Note: the PDK is modified. The flow below ran on IHP SG13G2 with a modified .lib file, in which the cells' delays, pin capacitances and power were randomly rescaled. The results are therefore not those of the original IHP SG13G2. The other PDK files (.lef, .gds, wire RC) are unchanged.

**src/rtl/mem_wb_stage.sv**
```systemverilog
// M stage of the pipeline: performs the data-memory access over a req/gnt/rvalid
// handshake, formats store lanes and load data, and registers the MEM/WB bundle.
module mem_wb_stage #(
    parameter int word_width = 32
) (
    input  logic                  clk,
    input  logic                  reset,
    input  logic                  RegWriteM,
    input  logic [1:0]            ResultSrcM,
    input  logic                  MemWriteM,
    input  logic [2:0]            funct3M,
    input  logic [word_width-1:0] ALUResultM,
    input  logic [word_width-1:0] WriteDataM,
    input  logic [4:0]            RdM,
    input  logic [word_width-1:0] PCPlus4M,
    output logic                  StallM,
    output logic                  access_err,
    output logic                  dmem_req,
    output logic                  dmem_we,
    output logic [word_width-1:0] dmem_addr,
    output logic [word_width-1:0] dmem_wdata,
    output logic [3:0]            dmem_be,
    input  logic                  dmem_gnt,
    input  logic                  dmem_rvalid,
    input  logic [word_width-1:0] dmem_rdata,
    output logic                  RegWriteW,
    output logic [1:0]            ResultSrcW,
    output logic [word_width-1:0] ReadDataW,
    output logic [word_width-1:0] ALUResultW,
    output logic [4:0]            RdW,
    output logic [word_width-1:0] PCPlus4W
);

    localparam logic [0:0] IDLE      = 1'b0;
    localparam logic [0:0] WAIT_RESP = 1'b1;

    logic [0:0] state_r;
    logic [0:0] next_state_s;
    logic       is_store_s;
    logic       is_load_s;
    logic       access_s;
    logic       f3_ok_s;
    logic       aligned_s;
    logic       legal_s;
    logic [1:0] addr_lo_s;

    // Select the addressed byte/halfword (little-endian) and sign/zero extend it.
    function automatic logic [31:0] load_extend(input logic [2:0] f3,
                                                input logic [1:0] lo,
                                                input logic [31:0] word);
        logic [7:0]  b;
        logic [15:0] h;
        b = word[{lo, 3'b000} +: 8];
        h = lo[1] ? word[31:16] : word[15:0];
        case (f3)
            3'b000:  load_extend = {{24{b[7]}}, b};
            3'b001:  load_extend = {{16{h[15]}}, h};
            3'b100:  load_extend = {24'h000000, b};
            3'b101:  load_extend = {16'h0000, h};
            default: load_extend = word;
        endcase
    endfunction

    // Classify the M-stage instruction; a store wins over a load-marked result select.
    always_comb begin
        addr_lo_s  = ALUResultM[1:0];
        is_store_s = MemWriteM;
        is_load_s  = !MemWriteM && (ResultSrcM == 2'b01);
        access_s   = is_store_s || is_load_s;
        case (funct3M)
            3'b000:  f3_ok_s = 1'b1;
            3'b001:  f3_ok_s = 1'b1;
            3'b010:  f3_ok_s = 1'b1;
            3'b100:  f3_ok_s = is_load_s;
            3'b101:  f3_ok_s = is_load_s;
            default: f3_ok_s = 1'b0;
        endcase
        case (funct3M[1:0])
            2'b01:   aligned_s = !addr_lo_s[0];
            2'b10:   aligned_s = (addr_lo_s == 2'b00);
            default: aligned_s = 1'b1;
        endcase
        legal_s = access_s && f3_ok_s && aligned_s;
    end

    // Memory address, write enable and lane-replicated store data.
    always_comb begin
        dmem_addr  = {word_width{1'b0}};
        dmem_we    = 1'b0;
        dmem_be    = 4'b0000;
        dmem_wdata = {word_width{1'b0}};
        if (access_s) begin
            dmem_addr = {ALUResultM[word_width-1:2], 2'b00};
            dmem_we   = is_store_s;
            if (is_store_s) begin
                case (funct3M[1:0])
                    2'b00: begin
                        dmem_be    = 4'b0001 << addr_lo_s;
                        dmem_wdata = {4{WriteDataM[7:0]}};
                    end
                    2'b01: begin
                        dmem_be    = 4'b0011 << {addr_lo_s[1], 1'b0};
                        dmem_wdata = {2{WriteDataM[15:0]}};
                    end
                    default: begin
                        dmem_be    = 4'b1111;
                        dmem_wdata = WriteDataM;
                    end
                endcase
            end else begin
                dmem_be    = 4'b1111;
                dmem_wdata = {word_width{1'b0}};
            end
        end else begin
            dmem_addr = {word_width{1'b0}};
        end
    end

    // Handshake control: request, stall, error pulse and next state.
    always_comb begin
        dmem_req     = 1'b0;
        StallM       = 1'b0;
        access_err   = 1'b0;
        next_state_s = state_r;
        case (state_r)
            IDLE: begin
                dmem_req   = legal_s;
                access_err = access_s && !legal_s;
                StallM     = legal_s && (is_load_s || !dmem_gnt);
                if (legal_s && is_load_s && dmem_gnt) begin
                    next_state_s = WAIT_RESP;
                end else begin
                    next_state_s = IDLE;
                end
            end
            WAIT_RESP: begin
                StallM = !dmem_rvalid;
                if (dmem_rvalid) begin
                    next_state_s = IDLE;
                end else begin
                    next_state_s = WAIT_RESP;
                end
            end
            default: next_state_s = IDLE;
        endcase
    end

    // FSM state and MEM/WB register; a stalled cycle injects a bubble.
    always_ff @(posedge clk) begin
        if (reset) begin
            state_r    <= IDLE;
            RegWriteW  <= 1'b0;
            ResultSrcW <= 2'b00;
            ReadDataW  <= {word_width{1'b0}};
            ALUResultW <= {word_width{1'b0}};
            RdW        <= 5'd0;
            PCPlus4W   <= {word_width{1'b0}};
        end else begin
            state_r <= next_state_s;
            if (!StallM) begin
                RegWriteW  <= RegWriteM && !access_err;
                ResultSrcW <= ResultSrcM;
                ReadDataW  <= (state_r == WAIT_RESP) ?
                              load_extend(funct3M, addr_lo_s, dmem_rdata) : {word_width{1'b0}};
                ALUResultW <= ALUResultM;
                RdW        <= RdM;
                PCPlus4W   <= PCPlus4M;
            end else begin
                RegWriteW <= 1'b0;
            end
        end
    end

endmodule

```
**config.mk**
```make
export PLATFORM = ihp-sg13g2
export DESIGN_NAME = mem_wb_stage
export DESIGN_NICKNAME = d
export VERILOG_FILES = /design/src/rtl/mem_wb_stage.sv
export SDC_FILE = /design/constraint.sdc
export NUM_CORES = 1
export LEC_CHECK = 0
export ABC_AREA = 1
export BUFFER_PORTS_ARGS = -buffer_cell sg13g2_buf_2
export CORE_MARGIN = 20
export CORE_UTILIZATION = 53
export CTS_CLUSTER_DIAMETER = 100
export CTS_CLUSTER_SIZE = 4
export DETAILED_ROUTE_END_ITERATION = 8
export LIB_FILES = /design/modified/sg13g2_stdcell_typ_1p20V_25C.lib
export PLACE_DENSITY = 0.95
export SLEW_MARGIN = 30
export SYNTH_ARGS = -nofsm -noshare
export SYNTH_HDL_FRONTEND = slang
export SYNTH_SLANG_ARGS = --single-unit
export TNS_END_PERCENT = 50
```
**constraint.sdc**
```tcl
create_clock -name clk -period 1.31 [get_ports clk]
set_input_delay 0.262 -clock clk [delete_from_list [all_inputs] [get_ports clk]]
set_output_delay 0.262 -clock clk [all_outputs]
set_load 0.03 [all_outputs]
```
**ihp-sg13g2_excerpts/config.mk**
```make
# Some lines of ihp-sg13g2/config.mk
# The design's config.mk overrides what is set with ?=.
export DONT_USE_CELLS += \
sg13g2_lgcp_1 \
sg13g2_sighold \
sg13g2_slgcp_1 \
sg13g2_dfrbp_2
export IO_PLACER_V ?= Metal2
export IO_PLACER_H ?= Metal3
export CORE_MARGIN ?= 17.5
export PLACE_DENSITY ?= 0.65
export MIN_ROUTING_LAYER    ?= Metal2
export MAX_ROUTING_LAYER    ?= Metal5
```
**ihp-sg13g2_excerpts/tech.lef**
```lef
# Some lines of ihp-sg13g2/lef/sg13g2_tech.lef
LAYER Metal1
  TYPE ROUTING ;
  DIRECTION HORIZONTAL ;
  PITCH 0.42 ;
  WIDTH 0.16 ;
END Metal1
LAYER Metal2
  TYPE ROUTING ;
  DIRECTION VERTICAL ;
  PITCH 0.48 ;
  WIDTH 0.20 ;
END Metal2
LAYER Metal3
  TYPE ROUTING ;
  DIRECTION HORIZONTAL ;
  PITCH 0.42 ;
  WIDTH 0.20 ;
END Metal3
LAYER Metal4
  TYPE ROUTING ;
  DIRECTION VERTICAL ;
  PITCH 0.48 ;
  WIDTH 0.20 ;
END Metal4
LAYER Metal5
  TYPE ROUTING ;
  DIRECTION HORIZONTAL ;
  PITCH 0.42 ;
  WIDTH 0.20 ;
END Metal5
# Some lines of ihp-sg13g2/lef/sg13g2_stdcell.lef
SITE CoreSite
  CLASS CORE ;
  SIZE 0.48 BY 3.78 ;
END CoreSite
```
**ihp-sg13g2_excerpts/setRC.tcl**
```tcl
# Some lines of ihp-sg13g2/setRC.tcl
# kohm/um and pF/um, for estimates until the routed wires are extracted.
set_layer_rc -layer Metal2 -resistance 2.53519E-03 -capacitance 1.69121E-04
set_layer_rc -layer Metal3 -resistance 1.54329E-03 -capacitance 1.82832E-04
set_layer_rc -layer Metal4 -resistance 6.31424E-04 -capacitance 1.66454E-04
set_layer_rc -layer Metal5 -resistance 6.84051E-04 -capacitance 8.57431E-05
set_wire_rc -signal -resistance 2.07259E-03 -capacitance 1.73072E-04
set_wire_rc -clock -resistance 2.48603E-03 -capacitance 1.44812E-04
```
**ihp-sg13g2_excerpts/modified/cells.lib**
```liberty
/* modified .lib (not the original values) */
/* An excerpt, not the whole library; the values are the modified ones that the flow read. It holds,
   for a selection of cell families, the type with the most instances after synthesis (run 1). Some
   cells of the worst setup path after synthesis (run 1) are included. Some of that path's arcs have
   their delay table, with only the index points near the path's slews and loads. The other tables
   are samples, cut to their first index points. Everything else is left out. */
/* /design/modified/sg13g2_stdcell_typ_1p20V_25C.lib (modified) */
library (sg13g2_stdcell_typ_1p20V_25C) {
  delay_model : table_lookup;
  capacitive_load_unit (1,pf);
  leakage_power_unit : "1pW";
  time_unit : "1ns";
  voltage_unit : "1V";
  nom_voltage : 1.2;
  power_lut_template (POWER_7x7ds1) {
    variable_1 : input_transition_time;
    variable_2 : total_output_net_capacitance;
  }
  lu_table_template (TIMING_DELAY_7x7ds1) {
    variable_1 : input_net_transition;
    variable_2 : total_output_net_capacitance;
  }
  power_lut_template (passive_POWER_7x1ds1) {
    variable_1 : input_transition_time;
  }
  cell (sg13g2_a21oi_1) {
    area : 9.072;
    cell_leakage_power : 89.2921;
    pin (Y) {
      direction : "output";
      function : "!((A1*A2)+B1)";
      timing () {
        related_pin : "A1";
        timing_sense : negative_unate;
        timing_type : combinational;
        cell_fall (TIMING_DELAY_7x7ds1) {
          index_1 ("0.0966, 0.174, 0.3294");
          index_2 ("0.001, 0.0234, 0.039");
          values ( \
            "0.0404932, 0.104009, 0.142126", \
            "0.0512511, 0.125809, 0.166046", \
            "0.0661537, 0.160334, 0.2072" \
          );
        }
      }
      internal_power () {
        related_pin : "B1";
        rise_power (POWER_7x7ds1) {
          index_1 ("0.0186, 0.0966, 0.174");
          index_2 ("0.001, 0.0234");
          values ( \
            "0.00121263, 0.00145457", \
            "0.00118049, 0.00132001", \
            "0.00126376, 0.00127861" \
          );
        }
      }
    }
    pin (A1) {
      direction : "input";
      capacitance : 0.00334545;
    }
    pin (A2) {
      direction : "input";
      capacitance : 0.00338493;
    }
    pin (B1) {
      direction : "input";
      capacitance : 0.0031949;
    }
  }
  cell (sg13g2_and2_1) {
    area : 9.072;
    cell_leakage_power : 93.5748;
    pin (X) {
      direction : "output";
      function : "(A*B)";
      timing () {
        related_pin : "A";
        timing_sense : positive_unate;
        timing_type : combinational;
        cell_rise (TIMING_DELAY_7x7ds1) {
          index_1 ("0.0186, 0.0966, 0.174");
          index_2 ("0.001, 0.0234");
          values ( \
            "0.0371266, 0.0756459", \
            "0.0551528, 0.0942172", \
            "0.0669822, 0.106509" \
          );
        }
      }
    }
    pin (A) {
      direction : "input";
      capacitance : 0.00368671;
    }
    pin (B) {
      direction : "input";
      capacitance : 0.00367737;
    }
  }
  cell (sg13g2_buf_1) {
    area : 7.2576;
    cell_leakage_power : 73.9124;
    pin (X) {
      direction : "output";
      function : "A";
    }
    pin (A) {
      direction : "input";
      capacitance : 0.00307821;
    }
  }
  cell (sg13g2_buf_4) {
    area : 14.5152;
    pin (X) {
      direction : "output";
      function : "A";
      timing () {
        related_pin : "A";
        timing_sense : positive_unate;
        timing_type : combinational;
        cell_fall (TIMING_DELAY_7x7ds1) {
          index_1 ("0.0186, 0.0966");
          index_2 ("0.001, 0.0936, 0.156");
          values ( \
            "0.0424623, 0.0861193, 0.1102", \
            "0.0678947, 0.112237, 0.136425" \
          );
        }
      }
    }
    pin (A) {
      direction : "input";
      capacitance : 0.00503492;
    }
  }
  cell (sg13g2_dfrbpq_1) {
    area : 48.9888;
    cell_leakage_power : 490.095;
    pin (Q) {
      direction : "output";
      function : "IQ";
      timing () {
        related_pin : "CLK";
        timing_sense : non_unate;
        timing_type : rising_edge;
        cell_rise (TIMING_DELAY_7x7ds1) {
          index_1 ("0.0186, 0.0966, 0.174");
          index_2 ("0.001, 0.0234, 0.039");
          values ( \
            "0.151623, 0.214909, 0.256926", \
            "0.188067, 0.251911, 0.29404", \
            "0.212965, 0.276693, 0.318811" \
          );
        }
      }
    }
    pin (CLK) {
      direction : "input";
      capacitance : 0.00390525;
      internal_power () {
        rise_power (passive_POWER_7x1ds1) {
          index_1 ("0.0186, 0.0966");
          values ( \
            "0.00751182, 0.00724914" \
          );
        }
      }
    }
    pin (D) {
      direction : "input";
      capacitance : 0.00200166;
    }
    pin (RESET_B) {
      direction : "input";
      capacitance : 0.00717219;
    }
    ff (IQ,IQN) {
      clear : "RESET_B'";
      clocked_on : "CLK";
      next_state : "D";
    }
  }
  cell (sg13g2_inv_1) {
    area : 5.4432;
    cell_leakage_power : 72.4537;
    pin (Y) {
      direction : "output";
      function : "!(A)";
      timing () {
        related_pin : "A";
        timing_sense : negative_unate;
        timing_type : combinational;
        cell_rise (TIMING_DELAY_7x7ds1) {
          index_1 ("0.0186, 0.0966, 0.174");
          index_2 ("0.0234, 0.039");
          values ( \
            "0.0492402, 0.0743195", \
            "0.0738798, 0.0999584", \
            "0.0933974, 0.122517" \
          );
        }
      }
    }
    pin (A) {
      direction : "input";
      capacitance : 0.00392841;
    }
  }
  cell (sg13g2_mux2_1) {
    area : 18.144;
    cell_leakage_power : 162.584;
    pin (X) {
      direction : "output";
      function : "(!S*A0)+(S*A1)";
      timing () {
        related_pin : "A0";
        timing_sense : positive_unate;
        timing_type : combinational;
        cell_rise (TIMING_DELAY_7x7ds1) {
          index_1 ("0.0186, 0.0966");
          index_2 ("0.001, 0.0234, 0.039");
          values ( \
            "0.0458799, 0.0868911, 0.112669", \
            "0.0665036, 0.107708, 0.133542" \
          );
        }
      }
    }
    pin (A0) {
      direction : "input";
      capacitance : 0.00367033;
    }
    pin (A1) {
      direction : "input";
      capacitance : 0.00380769;
    }
    pin (S) {
      direction : "input";
      capacitance : 0.00666641;
    }
  }
  cell (sg13g2_nand2_1) {
    area : 7.2576;
    cell_leakage_power : 44.6851;
    pin (Y) {
      direction : "output";
      function : "!(A*B)";
    }
    pin (A) {
      direction : "input";
      capacitance : 0.00337654;
    }
    pin (B) {
      direction : "input";
      capacitance : 0.0034844;
    }
  }
  cell (sg13g2_nand2_2) {
    area : 10.8864;
    pin (Y) {
      direction : "output";
      function : "!(A*B)";
      timing () {
        related_pin : "A";
        timing_sense : negative_unate;
        timing_type : combinational;
        cell_fall (TIMING_DELAY_7x7ds1) {
          index_1 ("0.0186, 0.0966, 0.174");
          index_2 ("0.001, 0.0468, 0.078");
          values ( \
            "0.0222072, 0.10279, 0.155988", \
            "0.0389314, 0.135908, 0.189753", \
            "0.0483675, 0.164674, 0.221822" \
          );
        }
      }
    }
    pin (A) {
      direction : "input";
      capacitance : 0.0065422;
    }
    pin (B) {
      direction : "input";
      capacitance : 0.00668436;
    }
  }
  cell (sg13g2_nor3_1) {
    area : 9.072;
    cell_leakage_power : 67.5097;
    pin (Y) {
      direction : "output";
      function : "!(A+B+C)";
      internal_power () {
        related_pin : "C";
        rise_power (POWER_7x7ds1) {
          index_1 ("0.0186, 0.0966");
          index_2 ("0.001, 0.0234, 0.039");
          values ( \
            "0.00190287, 0.00211219, 0.00210807", \
            "0.0018164, 0.00197476, 0.00198442" \
          );
        }
      }
    }
    pin (A) {
      direction : "input";
      capacitance : 0.00304109;
    }
    pin (B) {
      direction : "input";
      capacitance : 0.00305248;
    }
    pin (C) {
      direction : "input";
      capacitance : 0.00292775;
    }
  }
  cell (sg13g2_nor3_2) {
    area : 16.3296;
    pin (Y) {
      direction : "output";
      function : "!(A+B+C)";
      timing () {
        related_pin : "C";
        timing_sense : negative_unate;
        timing_type : combinational;
        cell_rise (TIMING_DELAY_7x7ds1) {
          index_1 ("0.0186, 0.0966");
          index_2 ("0.001, 0.0468, 0.078");
          values ( \
            "0.0287047, 0.157186, 0.242271", \
            "0.043107, 0.17536, 0.260889" \
          );
        }
      }
    }
    pin (A) {
      direction : "input";
      capacitance : 0.00581729;
    }
    pin (B) {
      direction : "input";
      capacitance : 0.00580932;
    }
    pin (C) {
      direction : "input";
      capacitance : 0.00562757;
    }
  }
  cell (sg13g2_o21ai_1) {
    area : 9.072;
    cell_leakage_power : 106.378;
    pin (Y) {
      direction : "output";
      function : "!((A1+A2)*B1)";
      timing () {
        related_pin : "A1";
        timing_sense : negative_unate;
        timing_type : combinational;
        cell_rise (TIMING_DELAY_7x7ds1) {
          index_1 ("0.0186, 0.0966, 0.174");
          index_2 ("0.001, 0.0234");
          values ( \
            "0.0601573, 0.201264", \
            "0.0858135, 0.230429", \
            "0.102496, 0.255389" \
          );
        }
      }
    }
    pin (A1) {
      direction : "input";
      capacitance : 0.00404586;
    }
    pin (A2) {
      direction : "input";
      capacitance : 0.00400872;
    }
    pin (B1) {
      direction : "input";
      capacitance : 0.00385156;
    }
  }
  cell (sg13g2_tiehi) {
    area : 7.2576;
    cell_leakage_power : 67.3567;
    pin (L_HI) {
      direction : "output";
      function : "1";
    }
  }
}
```
The following results are with the modified .lib, not the original.
# Cells and area after synthesis (run 1), for the excerpt's cell types
[synth_cells_by_type]
columns = ["lib_cell", "n", "total_area_um2"]
rows = [
  ["nor3_1", 147, 1333.6],
  ["dfrbpq_1", 105, 5143.8],
  ["a21oi_1", 72, 653.2],
  ["nand2_1", 49, 355.6],
  ["buf_1", 39, 283.0],
  ["inv_1", 29, 157.9],
  ["mux2_1", 8, 145.2],
  ["and2_1", 8, 72.6],
  ["buf_4", 4, 58.1],
  ["nor3_2", 1, 16.3],
  ["nand2_2", 1, 10.9],
  ["o21ai_1", 1, 9.1],
  ["tiehi", 1, 7.3],
  ["other types (12)", 289, 2744.7],
  ["total", 754, 10991.1],
]

# Slew, load and delay along the worst setup path after synthesis (run 1)
# OpenSTA, ideal clock, no wires.
[synth_path_start]
kind = "input-to-output"
port_arrival_ns = 0.2620
[synth_path_arcs]
columns = ["lib_cell", "arc", "edges", "in_slew_ns", "output_load_pF", "arc_delay_ns"]
rows = [
  ["buf_8", "A->X", "fall->fall", 0.0000, 0.0340, 0.0447],
  ["nor2_2", "A->Y", "fall->rise", 0.0188, 0.0146, 0.0495],
  ["nor2_1", "B->Y", "rise->fall", 0.0477, 0.0031, 0.0221],
  ["nor2_1", "A->Y", "fall->rise", 0.0163, 0.0066, 0.0460],
  ["nand2_2", "A->Y", "rise->fall", 0.0449, 0.0137, 0.0518],
  ["nor3_2", "C->Y", "fall->rise", 0.0452, 0.0366, 0.1346],
  ["a21oi_1", "A1->Y", "rise->fall", 0.1617, 0.0048, 0.0620],
  ["buf_4", "A->X", "fall->fall", 0.0428, 0.0294, 0.0638],
  ["buf_4", "A->X", "fall->fall", 0.0257, 0.0298, 0.0583],
  ["inv_1", "A->Y", "fall->rise", 0.0255, 0.0330, 0.0669],
]
[synth_capture]
arrival_time_ns = 0.8617
required_time_ns = 1.0480
path_slack_ns = 0.1863

The following results are with the modified .lib, not the original.
==> results of run 1 <==
[how the worst max path moves through the flow]
| stage | startpoint | end | slack, ns | cells past startpoint |
|---|---|---|---|---|
| final | MemWriteM | dmem_addr[20] | 0.18 | 7 |
| after global routing | MemWriteM | dmem_addr[20] | 0.11 | 7 |
| after CTS | MemWriteM | dmem_addr[20] | 0.17 | 7 |
| after detailed placement | MemWriteM | ReadDataW[19] | 0.11 | 10 |
| after global placement | MemWriteM | ReadDataW[5] | 0.14 | 10 |
| after floorplan | funct3M[1] | StallM | 0.19 | 10 |
[stage by stage]
step                hold slack [ns]  total power (W)  instance area (um^2)
detailed placement            0.250          0.00430                 14700
CTS                           0.151          0.00729                 15500
global placement              0.249          0.00426                 14700
finish                        0.172          0.00728                 15500
floorplan                     0.316          0.00378                 11800
global route                  0.157          0.00751                 15500
[cells in the mapped netlist (all sizes together)]
cell / count
nor2: 174
nor3: 148
dfrbpq: 105
a21oi: 73
nor2b: 68
buf: 65
nand2: 50
inv: 30
a22oi: 14
and2: 8
mux2: 8
a221oi: 6
nand2b: 1
nor4: 1
o21ai: 1
tiehi: 1
tielo: 1
[power groups by stage]
stage / clock network, W / registers [W] / logic (W)
finish: 0.00297 / 0.00314 / 0.00118
global route: 0.00310 / 0.00314 / 0.00126
CTS: 0.00299 / 0.00313 / 0.00116
detailed placement: 0 / 0.00315 / 0.00115
global placement: 0 / 0.00314 / 0.00112
floorplan: 0 / 0.00327 / 0.000515
[area by class of cell]
type | count | area, um^2 | area share, %
clock buffers | 17 | 749 | 4.84
clock inverters | 7 | 38.1 | 0.246
inverters | 30 | 165 | 1.07
multi-input cells | 552 | 5000 | 32.3
flip-flops and latches | 105 | 5140 | 33.2
tie cells | 107 | 777 | 5.02
repair buffers | 415 | 3610 | 23.3
[cell families (layout without fill, tap and decap cells)]
| family | Yosys count | count (layout) | share of synthesized area [%] |
|---|---|---|---|
| AO/OA/AOI/OAI | 94 | 94 | 8.33 |
| buffers and inverters | 95 | 469 | 7.61 |
| flip-flops | 105 | 105 | 46.8 |
| multiplexers | 8 | 8 | 1.32 |
| other | 2 | 107 | 0.132 |
| AND/OR/NAND/NOR | 450 | 450 | 35.8 |
[state kept, by name, summed over array words and instances, names as in the netlist]
name and count:
ALUResultW 32, PCPlus4W 32, ReadDataW 32, RdW 5, ResultSrcW 2, RegWriteW 1, state_r 1
[critical path: stages]
cell     delay (ns)
buf_2          0.08
a21oi_1        0.06
buf_1          0.12
buf_1          0.11
buf_1          0.12
nor2b_1        0.04
buf_2          0.08
[layer usage]
layer | share of wire (%) | vias to the layer above | global-route usage, % | wire (um)
Metal3 | 44 | 306 | 20.7 | 15300
Metal5 | 0.088 | - | 0 | 31
Metal2 | 51 | 3225 | 34.8 | 18000
Metal4 | 4.9 | 5 | 0.455 | 1720
Metal1 | - | 3409 | - | -
==> flow_summary.yaml, run 1 <==
worst_hold_path:
  hp-class: "in -> reg"
  hold_end: "RegWriteW"
  hp-start: "RegWriteM"
  whs_path_depth: 3
floorplan:
  start_util_pct: 54.8
  die_width_um: 184
  core-area_um2: 20100
  dieHeight_um: 184
  placementRows: 37
  die-area_um2: 33900
  tap_cells: 0
  io_pins: 320
timing:
  finalWorstPathRequiredPeriod_ns: 1.13
  fin_skew_ns: 0.00398
  postLayoutSetupSlackWorst_ns: 0.179
  fin_tns_setup_ns: 0
  fmax_ghz: 0.885
  hold_viol: 0
  relSlewSlack_pct: 92.9
  rsz0062_at_grt: "no"
  drv_fanout: 1
  setup_viol: 0
  post-route-period-util_pct: 86.3
  maxSlewViolCount: 0
  worst_pin_slew_ns: 0.177
setup_path:
  crit_fanout: 8
  path_class: "in -> out"
  cp-end-kind: "output pin"
  worstPathArrival_ns: 0.87
  timing.rr.start: "state_r"
  r2r_slack_ns: 0.30
  crit-reg2reg-capture: "ALUResultW[21]"
  start_kind: "input pin"
  worstRegToRegCells: 6
  crit_required_ns: 1.05
placement:
  dpl.cell_count: 1209
  io_buffers: 317
  gp_congestion: 0.635
  hpwl_mm: 29.0
  dp_slack_ns: 0.112
cts:
  post_cts_resized: 0
  cts_buffers: 17
  postCtsSetupBuffers: 0
  cts_max_level: 4
  cts_tree: "built"
  clockBufferDepth: 2
  cts_sinks: 105
  hold_buffers: 0
  worstSkewPairLatency_ns: 0.22
  clk_pin_slew_ns: 0.02
  cts-root-buf: "buf_8"
synth:
  syn_avg_cell_area_um2: 14.6
  postSynthCellCount: 754
  yosysTopAreaCellShare_pct: 46.8
  syn_area_um2: 11000
  ys_warn_count: 1
  ys_top_cells_by_area: "dfrbpq_1, nor3_1, nor2_1, nor2_2, a21oi_1"
  yosysTopAreaCell: "dfrbpq_1"
  yosys.cell_types.count: 25
  synth_seq_cells: 105
  yosysSeqAreaShare_pct: 46.8
grt:
  antenna_found_initial: 0
  grt_overflow: 0
  grt_use_total_pct: 13.6
  grt_pass1_wl_mm: 51.3
  grt_pass1_vias: 6826
  grt_max_degree: 17
routing:
  antenna_left: 0
  vias: 6945
  wirelength_mm: 35.1
  drcViolationCount: 0
  via_per_inst: 5.63
  dr.pass1.iters: 5
  wl_per_cell_um: 28.5
  drt_iter0_drc: 503
power_and_ir_drop:
  p_int_w: 0.00515
  p_leak_nw: 382
  worst_ir_drop_vdd_v: 0.0152
  power.density_nw_per_um2: 470
  power.share.switching_pct: 29.3
  p_sw_w: 0.00213
  pwr-share-clk_pct: 40.7
  power_frac_seq_pct: 43.1
  p_comb_share_pct: 16.2
final_layout:
  fill_cells: 868
  antenna_cells: 0
  fin_util_pct: 77.1
  synthToLayoutAreaGrowth_pct: 40.8
  drive_above_1_share_pct: 33.6
  final_common_cell: "buf_2"
  final_cell_mix: "buf_2, nor3_1, nor2_1"
  nNetsFinal: 1372
  fin_cells: 1233
run:
  drv_cap: 0
status:
  failed_checks: "fanout limit"
  status: "finished with violations"
Power figures use the tool's default switching activity.
==> run 2, diff against run 1 <==
==> constraint.sdc (replaced) <==
create_clock -name clk -period 1.31 [get_ports clk]
set_input_delay 0.131 -clock clk [delete_from_list [all_inputs] [get_ports clk]]
set_output_delay 0.131 -clock clk [all_outputs]
set_load 0.03 [all_outputs]
The following results are with the modified .lib, not the original.
==> run 2 against run 1 <==
The run still ends with fanout limit unresolved. Clock skew is 0.0064 ns higher. Flip-flop and latch count stayed put. Clock power hardly changed. Maximum frequency is 2.2% higher. Sequential share of layout area hardly changed. Cell count is 0.73% lower. Count of clock-buffer cells in the layout stayed put. Cell area hardly changed. Die area stayed put. Largest power group unchanged.
==> flow_summary.yaml, run 2 (synthesis results as in run 1) <==
cts:
  cts_tree: "built"
  cts_sinks: 105
  cts_max_level: 4
  clk_pin_slew_ns: 0.02
  cts-root-buf: "buf_8"
  worstSkewPairLatency_ns: 0.23
  postCtsSetupBuffers: 0
  clockBufferDepth: 2
  cts_buffers: 17
routing:
  drt_iter0_drc: 452
  drcViolationCount: 0
  via_per_inst: 5.52
  wl_per_cell_um: 28.3
  vias: 6753
  wirelength_mm: 34.6
  antenna_left: 0
  dr.pass1.iters: 4
final_layout:
  final_cell_mix: "buf_2, nor3_1, nor2_1"
  fin_util_pct: 77.0
  synthToLayoutAreaGrowth_pct: 40.7
  antenna_cells: 0
  drive_above_1_share_pct: 34.3
  stdcell_area_um2: 15500
  nNetsFinal: 1363
  reg.largest.list: "ALUResultW: 32 flops, PCPlus4W: 32 flops, ReadDataW: 32 flops"
  final_common_cell: "buf_2"
timing:
  fin_tns_setup_ns: 0
  fin_skew_ns: 0.0104
  worst_pin_slew_ns: 0.208
  relSlewSlack_pct: 91.7
  setup_viol: 0
  post-route-period-util_pct: 84.4
  hold_viol: 0
  rsz0062_at_grt: "no"
  finalWorstPathRequiredPeriod_ns: 1.11
  drv_fanout: 1
  fmax_ghz: 0.904
  postLayoutSetupSlackWorst_ns: 0.204
  maxSlewViolCount: 0
placement:
  placed_area_um2: 14700
  gp_congestion: 0.624
  io_buffers: 317
  hpwl_mm: 27.5
  dp_slack_ns: 0.238
setup_path:
  crit_required_ns: 1.18
  crit_fanout: 8
  path_class: "reg -> out"
  start_kind: "register"
  worstPathArrival_ns: 0.98
  r2r_slack_ns: 0.24
  cp-end-kind: "output pin"
floorplan:
  die-area_um2: 33900
  start_util_pct: 54.8
  die_width_um: 184
  placementRows: 37
  io_pins: 320
  core-area_um2: 20100
  dieHeight_um: 184
  tap_cells: 0
grt:
  grt_pass1_vias: 6655
  grt_use_total_pct: 13.5
  grt_overflow: 0
  grt_max_degree: 17
  antenna_found_initial: 0
  grt_pass1_wl_mm: 50.6
worst_hold_path:
  hp-class: "in -> reg"
power_and_ir_drop:
  worst_ir_drop_vdd_v: 0.0124
  p_leak_nw: 384
  power.density_nw_per_um2: 471
status:
  failed_checks: "fanout limit"
  status: "finished with violations"
run:
  drv_cap: 0
## run 2: changes by cell type in the layout (fill, tap and decap cells not counted), sizes merged
cell         previous run  this run
buf                   432       422
dlygate4sd3             0         1
## run 2: layout make-up
type / count / area, um^2
Clock buffer: 17 / 749
Fill cell: 875 / 4610
Inverter: 30 / 165
Clock inverter: 7 / 38.1
Multi-Input combinational cell: 552 / 5000
Sequential cell: 105 / 5140
Timing Repair Buffer: 406 / 3590
Tie cell: 107 / 777
## run 2: what timing repair did
| action | 4_1_cts | 5_1_grt |
|---|---|---|
| gates resized for setup | 0 | 0 |
| hold buffers | 1 | 0 |
| hold endpoints to repair | 1 | 0 |
## run 2: where the power goes
| group | switching (W) | total, W | internal (W) |
|---|---|---|---|
| Combinational | 0.000814 | 0.00118 | 0.000365 |
| Sequential | 0.0000709 | 0.00314 | 0.00306 |
| Clock | 0.00124 | 0.00297 | 0.00173 |
## run 2: worst max-delay path: stages, from the launching register on
cell	delay [ns]
dfrbpq_1	0.24
nor2b_1	0.18
a21oi_1	0.12
buf_4	0.10
inv_1	0.04
buf_2	0.08
## run 2: path summary, 6_finish.rpt
kind | start | endpoint | cells after the start
worst max register to register | state_r | ALUResultW[3] | 6
worst max-delay path | state_r | StallM | 5
worst min-delay path | reset | PCPlus4W[25] | 2
worst min register to register | PCPlus4W[14] | PCPlus4W[14] | 2
## run 2: stage by stage
step | hold WS [ns] | cells | total power [W]
floorplan | 0.205 | 859 | 0.00378
global placement | 0.248 | 1198 | 0.00426
global route | 0.00971 | 1224 | 0.00750
CTS | 0.0109 | 1224 | 0.00728
finish | 0.0315 | 1224 | 0.00728
detailed placement | 0.251 | 1199 | 0.00429
## run 2: metal layers
| metal | share of wire, % | GRT usage, % | wire [um] |
|---|---|---|---|
| Metal3 | 43 | 20.2 | 15000 |
| Metal4 | 4.4 | 0.295 | 1530 |
| Metal5 | 0.24 | 0.0730 | 82 |
| Metal2 | 52 | 35.2 | 17900 |
==> run 3, diff against run 2 <==
--- a/config.mk
+++ b/config.mk
@@ -8,7 +8,7 @@
 export ABC_AREA = 1
 export BUFFER_PORTS_ARGS = -buffer_cell sg13g2_buf_2
 export CORE_MARGIN = 20
-export CORE_UTILIZATION = 53
+export CORE_UTILIZATION = 49
 export CTS_CLUSTER_DIAMETER = 100
 export CTS_CLUSTER_SIZE = 4
 export DETAILED_ROUTE_END_ITERATION = 8
==> constraint.sdc (replaced) <==
create_clock -name clk -period 1.12 [get_ports clk]
set_input_delay 0.112 -clock clk [delete_from_list [all_inputs] [get_ports clk]]
set_output_delay 0.112 -clock clk [all_outputs]
set_load 0.03 [all_outputs]
The following results are with the modified .lib, not the original.
==> run 3 against run 2 <==
The flow still finishes with violations (fanout limit). Count of clock-buffer cells in the layout is the same. Register-to-register slack lost 0.07 ns. Clock skew is essentially flat. Sequential power grew 17%. Power grew 17%. Cell count grew 1.6%. Clock power grew 15%. Critical path depth grew 1. Worst setup slack lost 0.10 ns. Critical path type unchanged. Largest cell class unchanged.
==> flow_summary.yaml, run 3 (synthesis results as in run 1) <==
status:
  status: "finished with violations"
  failed_checks: "fanout limit"
timing:
  rsz0062_at_grt: "no"
  fmax_ghz: 0.984
  maxSlewViolCount: 0
  worst_pin_slew_ns: 0.208
  hold_viol: 0
  drv_fanout: 1
  setup_viol: 0
  fin_skew_ns: 0.0103
  fin_tns_setup_ns: 0
  post-route-period-util_pct: 90.7
  relSlewSlack_pct: 91.7
  whs_ns: 0.0280
  finalWorstPathRequiredPeriod_ns: 1.02
routing:
  dr.pass1.iters: 5
  antenna_left: 0
  drt_iter0_drc: 457
  wirelength_mm: 34.9
  wl_per_cell_um: 28.1
  drcViolationCount: 0
  vias: 6808
  via_per_inst: 5.48
grt:
  grt_max_degree: 17
  grt_pass1_vias: 6660
  antenna_found_initial: 0
  grt_overflow: 0
  grt_pass1_wl_mm: 51.1
  grt_use_total_pct: 12.7
cts:
  cts_max_level: 4
  clk_pin_slew_ns: 0.02
  cts_buffers: 17
  clockBufferDepth: 2
  cts_sinks: 105
  cts_tree: "built"
  worstSkewPairLatency_ns: 0.24
  postCtsSetupBuffers: 0
  cts-root-buf: "buf_8"
setup_path:
  crit-reg2reg-capture: "ALUResultW[8]"
  crit_fanout: 8
  cp-end-kind: "output pin"
  start_kind: "register"
  worstRegToRegCells: 6
  worstPathArrival_ns: 0.90
  r2r_slack_ns: 0.17
  path_class: "reg -> out"
  crit_required_ns: 1.01
  timing.rr.start: "state_r"
power_and_ir_drop:
  p_comb_share_pct: 16.3
  power_frac_seq_pct: 43.2
  worst_ir_drop_vdd_v: 0.0102
  pwr-share-clk_pct: 40.5
  p_int_w: 0.00604
  p_leak_nw: 472
  power.density_nw_per_um2: 544
  p_sw_w: 0.00245
  power.share.switching_pct: 28.8
floorplan:
  dieHeight_um: 190
  core-area_um2: 21400
  start_util_pct: 51.3
  tap_cells: 0
  die_width_um: 190
  die-area_um2: 36000
  placementRows: 38
  io_pins: 320
worst_hold_path:
  whs_path_depth: 2
  hold_end: "RdW[1]"
  hp-start: "reset"
  hp-class: "in -> reg"
final_layout:
  fin_util_pct: 72.8
  synthToLayoutAreaGrowth_pct: 41.9
  final_common_cell: "buf_2"
  final_cell_mix: "buf_2, nor3_1, nor2_1"
  nNetsFinal: 1382
  stdcell_area_um2: 15600
  reg.largest.list: "ALUResultW: 32 flops, PCPlus4W: 32 flops, ReadDataW: 32 flops"
  fill_cells: 979
  drive_above_1_share_pct: 33.2
  antenna_cells: 0
placement:
  placed_area_um2: 14700
  io_buffers: 317
  gp_congestion: 0.631
  hpwl_mm: 29.3
run:
  drv_cap: 0
==> run 3: cell count changes in the layout (fill, tap and decap cells not counted), sizes merged <==
cell | previous run | this run
buf | 422 | 438
dlygate4sd3 | 1 | 4
==> run 3: timing repair <==
action / in CTS / in global routing
hold buffers: 1 / 3
resized for setup: 0 / 0
setup endpoints to repair: 0 / 0
hold endpoints to repair: 1 / 3
==> run 3: layout make-up <==
class	instances	area, um^2	area share, %
tie cells	107	777	4.98
flip-flops and latches	105	5140	33.0
repair buffers	425	3730	23.9
inverters	30	165	1.06
clock inverters	7	38.1	0.244
multi-input cells	552	5000	32.0
clock buffers	17	749	4.80
==> run 3: how the worst max path moves through the flow <==
stage / end / slack [ns] / cells after the start / startpoint
finish: StallM / 0.10 / 6 / state_r
global route: StallM / 0.03 / 6 / state_r
CTS: StallM / 0.09 / 6 / state_r
detailed placement: PCPlus4W[18] / 0.08 / 10 / funct3M[1]
global placement: RdW[0] / 0.16 / 12 / funct3M[1]
floorplan: PCPlus4W[18] / 0.25 / 12 / funct3M[1]
==> run 3: stage by stage <==
stage / std cells / setup WS [ns] / total power, W
2_1_floorplan: 859 / 0.253 / 0.00443
3_3_place_gp: 1215 / 0.156 / 0.00499
3_5_place_dp: 1215 / 0.0784 / 0.00503
4_1_cts: 1240 / 0.0927 / 0.00849
5_1_grt: 1243 / 0.0284 / 0.00876
6_report: 1243 / 0.104 / 0.00848
==> run 3: power groups by stage <==
stage | clock (W) | combinational [W] | sequential (W)
3_5_place_dp | 0 | 0.00135 | 0.00368
4_1_cts | 0.00346 | 0.00136 | 0.00366
3_3_place_gp | 0 | 0.00131 | 0.00367
6_report | 0.00343 | 0.00139 | 0.00367
5_1_grt | 0.00360 | 0.00149 | 0.00367
2_1_floorplan | 0 | 0.000603 | 0.00382
==> run 3: worst max-delay path, cell delays in order (launching register included) <==
cell      delay (ns)
dfrbpq_1        0.22
nor2b_1         0.15
a21oi_1         0.05
buf_2           0.09
buf_8           0.07
inv_1           0.03
buf_2           0.07
==> run 3: layer usage <==
metal | routed length (um) | part of all wire [%] | global-route usage, % | vias up
Metal5 | 0 | 0 | 0 | -
Metal4 | 1720 | 4.9 | 0.235 | 0
Metal3 | 15300 | 44 | 19.6 | 277
Metal2 | 17800 | 51 | 32.6 | 3096
Metal1 | - | - | - | 3435
